<file path="src/rtl/serial_line_tx_pkg.sv">
// Shared types and link constants for the serial clock/data transmitters.
package serial_link_pkg;

  typedef enum logic [1:0] {
    IDLE,
    LOW,
    HIGH
  } tx_state_t;

  localparam int TPR_LINE_LENGTH = 40;
  localparam int S_WORD_LENGTH   = 20;
  localparam int DEFAULT_CLK_DIV = 4;

endpackage

</file>
<file path="src/rtl/serial_line_tx_if.sv">
// Word handshake and serial-link signals of one serial_line_tx instance.
interface serial_line_tx_if
  import serial_link_pkg::*;
#(
  parameter int WORD_LENGTH = TPR_LINE_LENGTH
) ();

  logic [WORD_LENGTH-1:0] DATA_IN;
  logic                   VALID;
  logic                   READY;
  logic                   SER_CLK;
  logic                   SER_DATA;
  logic                   BUSY;
  logic                   DONE;

  modport master (
    output DATA_IN, VALID,
    input  READY, SER_CLK, SER_DATA, BUSY, DONE
  );

  modport slave (
    input  DATA_IN, VALID,
    output READY, SER_CLK, SER_DATA, BUSY, DONE
  );

endinterface

</file>
<file path="src/rtl/serial_line_tx_bit_phase_timer.sv">
// Serial-clock half-period divider: one-cycle phase_end every CLK_DIV cycles while run.
module bit_phase_timer
  import serial_link_pkg::*;
#(
  parameter int CLK_DIV = DEFAULT_CLK_DIV
) (
  input  logic clk,
  input  logic rst_n,
  input  logic restart,
  input  logic run,
  output logic phase_end
);

  localparam int                DIV_W    = $clog2(CLK_DIV) + 1;
  localparam logic [DIV_W-1:0] LAST_CNT = DIV_W'(CLK_DIV - 1);

  logic [DIV_W-1:0] div_cnt;

  assign phase_end = run && (div_cnt == LAST_CNT);

  always_ff @(posedge clk or negedge rst_n) begin
    if (!rst_n) begin
      div_cnt <= '0;
    end else if (restart || !run || phase_end) begin
      div_cnt <= '0;
    end else begin
      div_cnt <= div_cnt + 1'b1;
    end
  end

endmodule

</file>
<file path="src/rtl/serial_line_tx.sv">
// Bit-serial link transmitter, bit 0 first, data captured on SER_CLK rise.
// SERIAL_TX_REPEAT_EN: re-send the last word from a hold register while idle.
module serial_line_tx
  import serial_link_pkg::*;
#(
  parameter int WORD_LENGTH = TPR_LINE_LENGTH,
  parameter int CLK_DIV     = DEFAULT_CLK_DIV
) (
  input  logic             CLK,
  input  logic             RST_N,
  serial_line_tx_if.slave  link
);

  localparam int               CNT_W    = $clog2(WORD_LENGTH) + 1;
  localparam logic [CNT_W-1:0] LAST_BIT = CNT_W'(WORD_LENGTH - 1);

  tx_state_t              state, state_next;
  logic [WORD_LENGTH-1:0] shift_reg, shift_next;
  logic [CNT_W-1:0]       bit_cnt, bit_cnt_next;
  logic                   done_q, done_next;
  logic                   start;
  logic                   busy;
  logic                   phase_end;

`ifdef SERIAL_TX_REPEAT_EN
  logic [WORD_LENGTH-1:0] hold_reg, hold_next;
  logic                   hold_valid, hold_valid_next;
`endif

  assign busy          = (state != IDLE);
  assign link.BUSY     = busy;
  assign link.READY    = !busy;
  assign link.SER_CLK  = (state == HIGH);
  assign link.SER_DATA = busy & shift_reg[0];
  assign link.DONE     = done_q;

  bit_phase_timer #(
    .CLK_DIV (CLK_DIV)
  ) u_timer (
    .clk       (CLK),
    .rst_n     (RST_N),
    .restart   (start),
    .run       (busy),
    .phase_end (phase_end)
  );

  always_comb begin
    state_next   = state;
    shift_next   = shift_reg;
    bit_cnt_next = bit_cnt;
    done_next    = 1'b0;
    start        = 1'b0;
`ifdef SERIAL_TX_REPEAT_EN
    hold_next       = hold_reg;
    hold_valid_next = hold_valid;
`endif
    unique case (state)
      IDLE: begin
        if (link.VALID && !busy) begin
          start        = 1'b1;
          shift_next   = link.DATA_IN;
          bit_cnt_next = '0;
          state_next   = LOW;
`ifdef SERIAL_TX_REPEAT_EN
          hold_next       = link.DATA_IN;
          hold_valid_next = 1'b1;
`endif
        end
`ifdef SERIAL_TX_REPEAT_EN
        else if (hold_valid) begin
          start        = 1'b1;
          shift_next   = hold_reg;
          bit_cnt_next = '0;
          state_next   = LOW;
        end
`endif
      end
      LOW: begin
        if (phase_end) state_next = HIGH;
      end
      HIGH: begin
        if (phase_end) begin
          if (bit_cnt == LAST_BIT) begin
            state_next = IDLE;
            done_next  = 1'b1;
          end else begin
            shift_next   = shift_reg >> 1;
            bit_cnt_next = bit_cnt + 1'b1;
            state_next   = LOW;
          end
        end
      end
      default: state_next = IDLE;
    endcase
  end

  always_ff @(posedge CLK or negedge RST_N) begin
    if (!RST_N) begin
      state     <= IDLE;
      shift_reg <= '0;
      bit_cnt   <= '0;
      done_q    <= 1'b0;
`ifdef SERIAL_TX_REPEAT_EN
      hold_reg   <= '0;
      hold_valid <= 1'b0;
`endif
    end else begin
      state     <= state_next;
      shift_reg <= shift_next;
      bit_cnt   <= bit_cnt_next;
      done_q    <= done_next;
`ifdef SERIAL_TX_REPEAT_EN
      hold_reg   <= hold_next;
      hold_valid <= hold_valid_next;
`endif
    end
  end

endmodule

</file>
<file path="src/flat_wrapper.sv">
// flat-port wrapper written by rule: the top's interface ports become plain ports
module serial_line_tx_flat import serial_link_pkg::*;
#(
  parameter int WORD_LENGTH = TPR_LINE_LENGTH,
  parameter int CLK_DIV     = DEFAULT_CLK_DIV
)
  (CLK, RST_N, link_DATA_IN, link_VALID, link_READY, link_SER_CLK, link_SER_DATA, link_BUSY, link_DONE);
  serial_line_tx_if #(.WORD_LENGTH(WORD_LENGTH)) link_i ();
  input  logic CLK;
  input  logic RST_N;
  input wire logic [$bits(link_i.DATA_IN)-1:0] link_DATA_IN;
  input wire logic [$bits(link_i.VALID)-1:0] link_VALID;
  output wire logic [$bits(link_i.READY)-1:0] link_READY;
  output wire logic [$bits(link_i.SER_CLK)-1:0] link_SER_CLK;
  output wire logic [$bits(link_i.SER_DATA)-1:0] link_SER_DATA;
  output wire logic [$bits(link_i.BUSY)-1:0] link_BUSY;
  output wire logic [$bits(link_i.DONE)-1:0] link_DONE;
  assign link_i.DATA_IN = link_DATA_IN;
  assign link_i.VALID = link_VALID;
  assign link_READY = link_i.READY;
  assign link_SER_CLK = link_i.SER_CLK;
  assign link_SER_DATA = link_i.SER_DATA;
  assign link_BUSY = link_i.BUSY;
  assign link_DONE = link_i.DONE;
  serial_line_tx #(.WORD_LENGTH(WORD_LENGTH), .CLK_DIV(CLK_DIV)) u_core (.CLK(CLK), .RST_N(RST_N), .link(link_i));
endmodule
</file>
<file path="config.mk">
export PLATFORM = ihp-sg13g2
export DESIGN_NAME = serial_line_tx_flat
export DESIGN_NICKNAME = d
export VERILOG_FILES = /design/src/rtl/serial_line_tx_pkg.sv /design/src/rtl/serial_line_tx_if.sv /design/src/rtl/serial_line_tx_bit_phase_timer.sv /design/src/rtl/serial_line_tx.sv /design/src/flat_wrapper.sv
export SDC_FILE = /design/constraint.sdc
export NUM_CORES = 1
export LEC_CHECK = 0
export ABC_CLOCK_PERIOD_IN_PS = 1190
export BUFFER_PORTS_ARGS = -buffer_cell sg13g2_buf_2
export CAP_MARGIN = 0
export CORE_ASPECT_RATIO = 1.4
export CORE_MARGIN = 22
export CORE_UTILIZATION = 35
export DETAILED_ROUTE_END_ITERATION = 12
export MAX_ROUTING_LAYER = Metal4
export PLACE_DENSITY = 0.58
export SYNTH_ARGS = -nofsm -noshare
export SYNTH_HDL_FRONTEND = slang
export SYNTH_SLANG_ARGS = --single-unit
</file>
<file path="constraint.sdc">
create_clock -name CLK -period 1.19 [get_ports CLK]
set_input_delay 0.238 -clock CLK [delete_from_list [all_inputs] [get_ports CLK]]
set_output_delay 0.238 -clock CLK [all_outputs]
set_load 0.005 [all_outputs]
</file>
==> flow_summary.yaml <==
drt:
  drt_iter0_markers: 136
  drc_errors: 0
  vias: 2252
  wl_per_cell_um: 24.9
  ant_nets: 0
  drtPass1Iterations: 4
  vias_per_cell: 6.04
  drt-total-wl_um: 9280
logic_synthesis:
  ys_types: 25
  synth-seq-cells: 53
  synth.avg_cell_area_um2: 17.2
  yosys_warnings: 1
  syn-num-nets: 321
  syn_area_um2: 4790
  yosysSeqAreaShare_pct: 54.2
  synth_cells: 278
critical_path:
  end_kind: "primary output"
  start_kind: "flop"
  r2r-start: "u_core.state[1]"
  crit_required_ps: 950
  critPathSlowestCell: "dfrbpq_2"
  r2r_cells: 7
  critPathArrivalTime_ps: 880
  cp.buffers_inverters: 4
  reg2reg_slack_ps: 80
  timing.rr.end: "u_core.shift_reg[2]"
  crit_top_cell: "buf_8"
  worst-path-stages: 5
  cp_max_fo: 5
  cp_cell_sequence: "buf_8 -> nand2b_1 -> buf_8 -> inv_1 -> buf_2"
  critPathMaxStageDelay_ps: 220
  crit_type: "flop to primary output"
  path_delay_family: "buffers and inverters"
global_route:
  overflow: 0
  antenna_found_initial: 0
  grt_first_pass_wirelength_um: 14500
  grt_max_degree: 9
  grt_pass1_vias: 2371
  grt_util_all_layers_pct: 6.96
final_layout:
  nFillCells: 852
  largest_register_ffs: 40
  layout.nets: 415
  area_growth_pct: 19.8
  finalCoreUtilization_pct: 42.9
  drive_gt1_share_pct: 21.4
  num_antenna_cells: 0
cts:
  insertion_delay_ps: 240
  cts_tree: "done"
  cts_buffers: 9
  cts_hold_buf: 0
  htreeDepth: 3
  cts_buffer_depth: 2
  cts_sinks: 53
  clock-root-buffer: "buf_4"
  clk_pin_slew_worst_paths_ps: 50
placed_design:
  gp_congestion: 0.615
  dp_hpwl_um: 7150
  port_buffers: 47
floorplan:
  tap_cells: 0
  start_util_pct: 35.8
  fp.coreArea_um2: 13400
  die_x_um: 143
  placementRows: 36
  fp.dieArea_um2: 26100
  die_h_um: 182
  top_level_ports: 48
timing:
  drv_slew: 0
  skew_ps: 5.65
  min_period_over_period_pct: 94.0
  finalHoldViolations: 0
  fmax_ghz: 0.894
  drv_fanout: 0
  setup_viol: 0
  hold_ws_ps: 165
  max-slew-margin-rel_pct: 91.8
  worst_pin_slew_ps: 204
  fin_crit_ps: 1120
hold_path:
  holdPathStages: 3
  hold_path_end: "u_core.shift_reg[39]"
  min_path_type: "primary input to flop"
  hp-start: "link_DATA_IN[39]"
pwr:
  total_power_mw: 5.88
  leakagePower_nw: 503
  p_per_area_nw_per_um2: 1020
  peakVddDrop_mv: 20.1
run:
  cap_violations: 0
outcome:
  status: "finished clean"
cell families after synthesis:
group / synth area share (%)
xor gates and xnor gates: 0.303
buffers and inverters: 8.98
muxes: 8.33
DFF: 54.2
AOI/OAI and AO/OA: 14.9
and+or+nand+nor: 13.3
repair_timing:
item	CTS	global route
endpoints found under the hold margin	0	0
setup buffers	0	4
endpoints found under the setup margin	2	26
resized for setup	2	14
pin swaps	0	3
synth_stat cells, drive strengths merged:
| library cell | instances | area share (%) |
|---|---|---|
| nand2 | 4 | 0.61 |
| a22oi | 30 | 6.8 |
| dfrbpq | 53 | 54 |
| o21ai | 36 | 6.8 |
| or4 | 1 | 0.30 |
| nand3 | 2 | 0.38 |
| and2 | 3 | 0.57 |
| nor2 | 9 | 1.4 |
| a21oi | 4 | 0.76 |
| buf | 22 | 4.5 |
| nand3b | 4 | 1.1 |
| nor2b | 2 | 0.38 |
| nor4 | 3 | 0.68 |
| nand2b | 2 | 0.38 |
| a221oi | 1 | 0.30 |
| a21o | 1 | 0.27 |
| inv | 39 | 4.4 |
| xnor2 | 1 | 0.30 |
| nor3 | 35 | 6.6 |
| and3 | 2 | 0.53 |
| or2 | 2 | 0.38 |
| mux2 | 22 | 8.3 |
layout by cell type (no fill, tap or decap), types with 4 or more instances in the layout:
cell type  synthesis  final
buf_8              2      8
mux2_1            22     22
buf_4              2     11
buf_2              6     59
a21oi_1            4      4
dfrbpq_1          53     51
o21ai_1           36     36
nand2_1            4      4
nor2_1             9      9
buf_1             12     36
inv_1             39     42
nor3_1            35     35
a22oi_1           30     30
nand3b_1           4      4
per-layer routing:
layer | up-vias | wire length [µm] | part of all wire [%] | GRT usage [%]
Metal4 | 0 | 183 | 2.0 | 0
Metal1 | 1206 | - | - | -
Metal2 | 1016 | 5510 | 59 | 13.8
Metal5 | - | 0 | 0 | -
Metal3 | 30 | 3590 | 39 | 7.01
report_power, final:
group	total, mW	switching (mW)	internal (mW)
clock	0.666	0.379	0.287
combinational	1.62	0.834	0.787
sequential	3.59	0.164	3.43
total	5.88	1.38	4.50
tightest hold or removal path, stage by stage:
cell and delay (ps):
buf_2 60, nand2_1 40, o21ai_1 40
worst max path at each step:
stage	startpoint	end	slack, ps
floorplan	u_core.u_timer.div_cnt[0]	u_core.bit_cnt[0]	70
global placement	u_core.bit_cnt[4]	u_core.shift_reg[24]	3
detailed placement	u_core.bit_cnt[4]	u_core.shift_reg[24]	-10
CTS	u_core.bit_cnt[4]	u_core.shift_reg[14]	10
global route	u_core.state[1]	link_SER_CLK	-10
finish	u_core.state[1]	link_SER_CLK	70
final cells by class:
cell class,count,area [µm²],share of cell area [%]
flip-flops and latches,53,2600,45.3
multi-input cells,164,1770,30.8
repair buffers,105,1010,17.7
inverters,39,212,3.70
clock buffers,9,131,2.28
clock inverters,3,16.3,0.285
through the flow:
step                setup TNS, ps  instance area (µm²)  worst slack [ps]  instances
floorplan                       0                 4790              74.4        278
global placement                0                 5510              2.94        357
detailed placement          -12.8                 5510             -12.8        357
CTS                             0                 5660              11.7        369
global route                -10.7                 5740             -10.7        373
finish                          0                 5740              71.9        373
(Power assumes the default switching activity.)
